`config.mk`:
```
export PLATFORM = asap7
export DESIGN_NAME = xdma_c2h_stream_arbiter
export DESIGN_NICKNAME = d
export VERILOG_FILES = /design/src/rtl/xdma_udp_pkg.sv /design/src/rtl/axis_skid_reg.sv /design/src/rtl/xdma_c2h_stream_arbiter.sv
export SDC_FILE = /design/constraint.sdc
export NUM_CORES = 2
export LEC_CHECK = 0
export ABC_AREA = 1
export BUFFER_PORTS_ARGS = -buffer_cell BUFx2_ASAP7_75t_R
export CAP_MARGIN = 20
export CELL_PAD_IN_SITES_DETAIL_PLACEMENT = 1
export CELL_PAD_IN_SITES_GLOBAL_PLACEMENT = 1
export CORE_AREA = 1 1 58.7 58.9
export CORNER = BC
export CTS_CLUSTER_SIZE = 14
export DETAILED_ROUTE_END_ITERATION = 10
export DIE_AREA = 0 0 59.7 59.9
export PLACE_DENSITY = 0.63
export SETUP_SLACK_MARGIN = 20.0
export SLEW_MARGIN = 0
export SYNTH_ARGS = -nofsm -noshare
export SYNTH_HDL_FRONTEND = slang
export SYNTH_SLANG_ARGS = --single-unit
export TNS_END_PERCENT = 10
```
`constraint.sdc`:
```
# times in ps, capacitances in fF
create_clock -name xdma_clk -period 230 [get_ports xdma_clk]
set_input_delay 34.5 -clock xdma_clk [delete_from_list [all_inputs] [get_ports xdma_clk]]
set_output_delay 34.5 -clock xdma_clk [all_outputs]
set_load 5 [all_outputs]
```
`src/rtl/xdma_udp_pkg.sv`:
```
// Shared definitions for the UDP/CMAC <-> XDMA stream glue.
// Holds default AXIS widths, the C2H arbiter state encoding, the source
// port index type and the round-robin grant helper.
package xdma_udp_pkg;

  localparam int unsigned XDMA_AXIS_TDATA_WIDTH = 512;
  localparam int unsigned XDMA_AXIS_TKEEP_WIDTH = 64;
  localparam int unsigned XDMA_AXIS_TUSER_WIDTH = 1;

  typedef enum logic {
    IDLE = 1'b0,
    BUSY = 1'b1
  } arb_state_t;

  typedef logic port_idx_t;

  // Round-robin pick: on contention the port that was not served last wins.
  function automatic port_idx_t next_grant(input logic v0, input logic v1,
                                           input port_idx_t last_served);
    if (v0 && v1) begin
      return port_idx_t'(~last_served);
    end
    return port_idx_t'(v1);
  endfunction

endpackage

```
`src/rtl/axis_skid_reg.sv`:
```
// axis_skid_reg: 2-entry registered AXI-Stream slice.
// Ports:
//   clk, rst_n       clock, synchronous active-low reset
//   s_valid, s_data  upstream beat; accepted when s_valid && s_ready
//   s_ready          registered "occupancy < 2"
//   s_ready_nxt_c    next-cycle value of s_ready (combinational), so a caller
//                    can register its own per-source ready in step with it
//   m_valid, m_data  registered head entry
//   m_ready          downstream accept
// Output data is held stable while m_valid && !m_ready. No combinational
// path from m_ready to s_ready.
module axis_skid_reg #(
  parameter int unsigned WIDTH = 8
) (
  input  logic             clk,
  input  logic             rst_n,
  input  logic             s_valid,
  input  logic [WIDTH-1:0] s_data,
  output logic             s_ready,
  output logic             s_ready_nxt_c,
  output logic             m_valid,
  output logic [WIDTH-1:0] m_data,
  input  logic             m_ready
);

  logic [1:0]       occ_q, occ_d;
  logic [WIDTH-1:0] head_q, head_d;
  logic [WIDTH-1:0] tail_q, tail_d;
  logic             valid_q, valid_d;
  logic             ready_q, ready_d;
  logic             push, pop;

  // Head entry drives the output; tail catches the beat that arrives while
  // the head is stalled.
  always_comb begin
    occ_d  = occ_q;
    head_d = head_q;
    tail_d = tail_q;
    push   = s_valid && ready_q;
    pop    = valid_q && m_ready;
    case ({push, pop})
      2'b10: begin
        if (occ_q == 2'd0) head_d = s_data;
        else               tail_d = s_data;
        occ_d = occ_q + 2'd1;
      end
      2'b01: begin
        head_d = tail_q;
        occ_d  = occ_q - 2'd1;
      end
      // push needs occ<2 and pop needs occ>0, so occupancy is exactly 1
      2'b11:   head_d = s_data;
      default: ;
    endcase
    ready_d = (occ_d < 2'd2);
    valid_d = (occ_d != 2'd0);
  end

  always_ff @(posedge clk) begin
    if (!rst_n) begin
      occ_q   <= 2'd0;
      head_q  <= '0;
      tail_q  <= '0;
      valid_q <= 1'b0;
      ready_q <= 1'b0;
    end else begin
      occ_q   <= occ_d;
      head_q  <= head_d;
      tail_q  <= tail_d;
      valid_q <= valid_d;
      ready_q <= ready_d;
    end
  end

  assign s_ready       = ready_q;
  assign s_ready_nxt_c = ready_d;
  assign m_valid       = valid_q;
  assign m_data        = head_q;

endmodule

```
`src/rtl/xdma_c2h_stream_arbiter.sv`:
```
// xdma_c2h_stream_arbiter: packet-granular round-robin merge of two AXIS RX
// paths (qsfp1 -> s0, qsfp2 -> s1) into the XDMA C2H stream.
// Ports:
//   xdma_clk, xdma_reset      clock, synchronous active-low reset
//   s0_axis_*, s1_axis_*      source streams (tvalid/tready/tlast/tdata/tkeep/tuser)
//   m_axis_*                  merged stream; m_axis_tuser = {src_idx, s_tuser}
//   pkt_cnt0/pkt_cnt1/stall_cnt  statistics, present only with
//                                XDMA_C2H_ARB_STATS_EN defined
// A grant is held for a whole packet; one IDLE decision cycle per packet.
module xdma_c2h_stream_arbiter
  import xdma_udp_pkg::*;
#(
  parameter int unsigned DATA_WIDTH = XDMA_AXIS_TDATA_WIDTH,
  parameter int unsigned KEEP_WIDTH = XDMA_AXIS_TKEEP_WIDTH,
  parameter int unsigned USER_WIDTH = XDMA_AXIS_TUSER_WIDTH
) (
  input  logic                  xdma_clk,
  input  logic                  xdma_reset,
  input  logic                  s0_axis_tvalid,
  output logic                  s0_axis_tready,
  input  logic                  s0_axis_tlast,
  input  logic [DATA_WIDTH-1:0] s0_axis_tdata,
  input  logic [KEEP_WIDTH-1:0] s0_axis_tkeep,
  input  logic [USER_WIDTH-1:0] s0_axis_tuser,
  input  logic                  s1_axis_tvalid,
  output logic                  s1_axis_tready,
  input  logic                  s1_axis_tlast,
  input  logic [DATA_WIDTH-1:0] s1_axis_tdata,
  input  logic [KEEP_WIDTH-1:0] s1_axis_tkeep,
  input  logic [USER_WIDTH-1:0] s1_axis_tuser,
  output logic                  m_axis_tvalid,
  input  logic                  m_axis_tready,
  output logic                  m_axis_tlast,
  output logic [DATA_WIDTH-1:0] m_axis_tdata,
  output logic [KEEP_WIDTH-1:0] m_axis_tkeep,
  output logic [USER_WIDTH:0]   m_axis_tuser
`ifdef XDMA_C2H_ARB_STATS_EN
  ,
  output logic [31:0]           pkt_cnt0,
  output logic [31:0]           pkt_cnt1,
  output logic [31:0]           stall_cnt
`endif
);

  localparam int unsigned PAYLOAD_W = (USER_WIDTH + 1) + 1 + KEEP_WIDTH + DATA_WIDTH;

  arb_state_t state_q, state_d;
  port_idx_t  grant_q, grant_d;
  port_idx_t  last_q, last_d;
  logic       s0_tready_q, s0_tready_d;
  logic       s1_tready_q, s1_tready_d;

  logic                 acc0, acc1, acc_last;
  logic                 skid_ready, skid_ready_nxt, skid_push;
  logic [PAYLOAD_W-1:0] skid_in, skid_out;

  // Source readies are flops, so a handshake is simply valid && ready.
  assign acc0     = s0_axis_tvalid && s0_tready_q;
  assign acc1     = s1_axis_tvalid && s1_tready_q;
  assign acc_last = grant_q ? (acc1 && s1_axis_tlast) : (acc0 && s0_axis_tlast);

  // Next state, grant and per-source readies.
  always_comb begin
    state_d = state_q;
    grant_d = grant_q;
    last_d  = last_q;
    case (state_q)
      IDLE: begin
        if (s0_axis_tvalid || s1_axis_tvalid) begin
          state_d = BUSY;
          grant_d = next_grant(s0_axis_tvalid, s1_axis_tvalid, last_q);
        end
      end
      BUSY: begin
        if (acc_last) begin
          state_d = IDLE;
          last_d  = grant_q;
        end
      end
      default: state_d = IDLE;
    endcase
    // Registered against next-cycle skid room so no beat can overrun the slice.
    s0_tready_d = (state_d == BUSY) && (grant_d == 1'b0) && skid_ready_nxt;
    s1_tready_d = (state_d == BUSY) && (grant_d == 1'b1) && skid_ready_nxt;
  end

  always_ff @(posedge xdma_clk) begin
    if (!xdma_reset) begin
      state_q     <= IDLE;
      grant_q     <= 1'b0;
      last_q      <= 1'b1;
      s0_tready_q <= 1'b0;
      s1_tready_q <= 1'b0;
    end else begin
      state_q     <= state_d;
      grant_q     <= grant_d;
      last_q      <= last_d;
      s0_tready_q <= s0_tready_d;
      s1_tready_q <= s1_tready_d;
    end
  end

  assign s0_axis_tready = s0_tready_q;
  assign s1_axis_tready = s1_tready_q;

  // Beat forwarded unmodified, tagged with its source port.
  assign skid_push = (acc0 || acc1) && skid_ready;
  assign skid_in   = grant_q ? {grant_q, s1_axis_tuser, s1_axis_tlast, s1_axis_tkeep, s1_axis_tdata}
                             : {grant_q, s0_axis_tuser, s0_axis_tlast, s0_axis_tkeep, s0_axis_tdata};

  axis_skid_reg #(
    .WIDTH (PAYLOAD_W)
  ) u_skid (
    .clk           (xdma_clk),
    .rst_n         (xdma_reset),
    .s_valid       (skid_push),
    .s_data        (skid_in),
    .s_ready       (skid_ready),
    .s_ready_nxt_c (skid_ready_nxt),
    .m_valid       (m_axis_tvalid),
    .m_data        (skid_out),
    .m_ready       (m_axis_tready)
  );

  assign {m_axis_tuser, m_axis_tlast, m_axis_tkeep, m_axis_tdata} = skid_out;

`ifdef XDMA_C2H_ARB_STATS_EN
  logic [31:0] pkt_cnt0_q, pkt_cnt0_d;
  logic [31:0] pkt_cnt1_q, pkt_cnt1_d;
  logic [31:0] stall_cnt_q, stall_cnt_d;

  // Free-running wrap-around counters.
  always_comb begin
    pkt_cnt0_d  = pkt_cnt0_q;
    pkt_cnt1_d  = pkt_cnt1_q;
    stall_cnt_d = stall_cnt_q;
    if (acc0 && s0_axis_tlast)           pkt_cnt0_d  = pkt_cnt0_q + 32'd1;
    if (acc1 && s1_axis_tlast)           pkt_cnt1_d  = pkt_cnt1_q + 32'd1;
    if (m_axis_tvalid && !m_axis_tready) stall_cnt_d = stall_cnt_q + 32'd1;
  end

  always_ff @(posedge xdma_clk) begin
    if (!xdma_reset) begin
      pkt_cnt0_q  <= 32'd0;
      pkt_cnt1_q  <= 32'd0;
      stall_cnt_q <= 32'd0;
    end else begin
      pkt_cnt0_q  <= pkt_cnt0_d;
      pkt_cnt1_q  <= pkt_cnt1_d;
      stall_cnt_q <= stall_cnt_d;
    end
  end

  assign pkt_cnt0  = pkt_cnt0_q;
  assign pkt_cnt1  = pkt_cnt1_q;
  assign stall_cnt = stall_cnt_q;
`endif

endmodule

```
==> results.yml <==
outcome:
  status: "finished with violations"
  violations: "negative setup slack"
yosys:
  synth.area.top_cells: "DFFHQNx1, AOI21x1, AO21x1"
  synth_comb_area_leader: "compound AO/OA/AOI/OAI gates"
  synth_compound_area_share_pct: 36.3
  syn_inst: 7658
  ys_warn_count: 1
  synth_xor_area_share_pct: 0
  synth-adder-area-share_pct: 0
  synth-seq-area-share_pct: 36.1
  syn-num-nets: 8819
  synth-seq-cells: 1167
  synth_cell_type_count: 20
  synth_simple_gate_area_share_pct: 15.9
  synth_top_area_share_pct: 36.1
  synth_area_leader_cell: "DFFHQNx1"
  synth_area_um2: 943
  avgSynthCellArea_um2: 0.123
cts:
  htree_num_levels: 3
  cts_root_buf: "BUFx16f"
  clk-insertion-delay-late_ps: 101
  cts_tree: "done"
  numCtsBuffers: 97
  path_clk_slew_ps: 12
  clock_path_buffers: 4
  numClockSinks: 1167
floorplanning:
  die-area_um2: 3580
  row_count: 214
  die_w_um: 59.7
  coreArea_um2: 3330
  die_h_um: 59.9
  start_util_pct: 28.3
  ios: 1743
grt:
  grt_use_m2_pct: 27.6
  grtUsagem4_pct: 5.17
  top_usage_layer: "M2"
  grt_pass1_vias: 83967
  grt_use_total_pct: 13.3
  grt_first_pass_wirelength_um: 57200
  overflow: 0
  gr-usage-m3_pct: 27.2
  grt_max_degree: 68
sta:
  fin_crit_ps: 275
  grt_setup_unrepaired: "true"
  layout_setup_ws_ps: -44.6
  relSlewSlack_pct: 56.5
  timing.hold.ws_ps: 1.39
  tightestPinTransition_ps: 139
  fin_skew_ps: 14.2
  fmax_mhz: 3640
  finalCritPeriodShare_pct: 119
  final_hold_viol_count: 0
  setup_viol: 1109
  maxSlewViolCount: 0
final_layout:
  area_delta_synth_final_pct: 51.9
  drive_gt1_share_pct: 52.1
  antenna_cells: 0
  final_cell_area_um2: 1430
  num-nets-final: 14075
  regArea_um2: 340
  multi_input_area_um2: 495
  fillCellCount: 21999
power:
  p_per_area_nw_per_um2: 25100
  power.switching_uw: 13300
  p_leak_uw: 0.896
  pwr-share-comb_pct: 43.1
  clockPowerShare_pct: 24.6
  intPower_uw: 22700
  ir_worst_vdd_mv: 9.21
  p_sw_share_pct: 36.9
  power_frac_seq_pct: 32.3
drt:
  dr.pass1.iters: 6
  antenna_left: 0
  routedWlPerCell_um: 3.44
  vias: 98054
  vias_per_cell: 7.22
  wirelength_um: 46700
  drc_errors: 0
  drt_iter0_markers: 1354
critical_path:
  crit_path_max_fanout: 9
  start_kind: "register"
  worstSetupEndpointType: "register"
  cp_data_required_time_ps: 311
  worst_ep_arrival_time_ps: 355
  path_class: "register to register"
hold_path:
  min_path_type: "input pin to register"
placed_design:
  dpl_cell_area_um2: 1110
  place.gp.congestion: 0.681
  io_buffers: 1742
  dpl.hpwl_um: 30700
flow_run:
  cap_violations: 0
power groups by stage:
stage	Clock [µW]	Combinational [µW]	Sequential, µW
global route	9130	15900	11700
CTS	8910	14200	11600
detailed placement	0	13200	11800
finish	8850	15500	11600
global placement	0	13200	11800
floorplan	0	9240	11600
routing by layer:
metal,wire (µm),vias up
M7,0,-
M3,23000,7269
M5,3030,28
M1,-,35181
M4,5400,1790
M6,21,8
M2,15200,53778
layout make-up:
type	instances	share of cell area [%]
Multi-Input combinational cell	4676	34.6
Timing Repair Buffer	5798	33.5
Sequential cell	1167	23.8
Inverter	1174	3.74
Clock buffer	112	3.00
Tap cell	644	1.31
Clock inverter	4	0.126
cell usage after synthesis, drive strengths merged:
master	instances
BUF	641
OA21	58
AOI211	522
NAND3	2
INV	1174
NOR2	1110
DFFHQN	1167
AND2	582
AOI21	1218
NAND2	11
AND3	2
AO21	1164
OAI21	7
flip-flops by register name, indices dropped and copies added, names as in the netlist:
signal,count
s1_axis_tready,1
last_q,1
u_skid.m_valid,1
grant_q,1
u_skid.tail_q,579
u_skid.occ_q,2
u_skid.s_ready,1
u_skid.m_data,579
s0_axis_tready,1
state_q,1
cells by family after synthesis:
group / count (synthesis)
AO/OA/AOI/OAI: 2969
buffers and inverters: 1815
flip-flops: 1167
AND/OR/NAND/NOR: 1707
critical path: stages (launching register included):
cell and delay, ps:
DFFHQNx3 53, BUFx12f 18, INVx11 10, BUFx6f 14
BUFx12f 11, BUFx12f 12, BUFx6f 14, BUFx12f 14
BUFx12f 16, BUFx6f 14, AOI21x1 10, INVx2 10
NOR2x1 10, AO21x1 19, AOI21x1 11
through the flow:
step	setup TNS [ps]	setup WS [ps]	instances	power, µW	util [%]
after floorplan	0	19.0	7658	20900	-
after global placement	-34821	-59.1	10102	25000	33.2
after detailed placement	-34087	-56.7	10102	25000	33.2
after CTS	-6754	-20.5	12316	34700	39.5
after global routing	-31698	-45.6	13575	36700	43.0
final	-22381	-44.6	13575	35900	43.0
cell usage in the layout (no fill, tap or decap), types with 138 or more instances in the layout:
| cell type | netlist | final |
|---|---|---|
| BUFx2 | 454 | 4935 |
| AOI21x1 | 1218 | 1218 |
| DFFHQNx1 | 1167 | 1166 |
| AO21x1 | 1164 | 1163 |
| NOR2x1 | 1109 | 1069 |
| INVx1 | 1169 | 1040 |
| AND2x2 | 582 | 558 |
| AOI211x1 | 522 | 522 |
| BUFx3 | 74 | 452 |
| BUFx6f | 27 | 235 |
| BUFx12f | 44 | 138 |
path summary, 6_finish.rpt:
path / startpoint / to / slack, ps / cells after the start
setup / recovery: grant_q / u_skid.m_data[83] / -45 / 14
hold / removal: s1_axis_tdata[158] / u_skid.tail_q[158] / 1 / 7
setup reg to reg: grant_q / u_skid.m_data[83] / -45 / 14
hold reg to reg: u_skid.tail_q[290] / u_skid.m_data[290] / 40 / 2
repair_timing:
action | 4_1_cts | 5_1_grt
gates resized for setup | 234 | 393
hold buffers | 2054 | 1127
pin swaps | 54 | 114
setup buffers | 24 | 94
hold endpoints to repair | 1165 | 931
setup endpoints to repair | 1743 | 1717
gates cloned | 20 | 38
(Power assumes the default switching activity.)
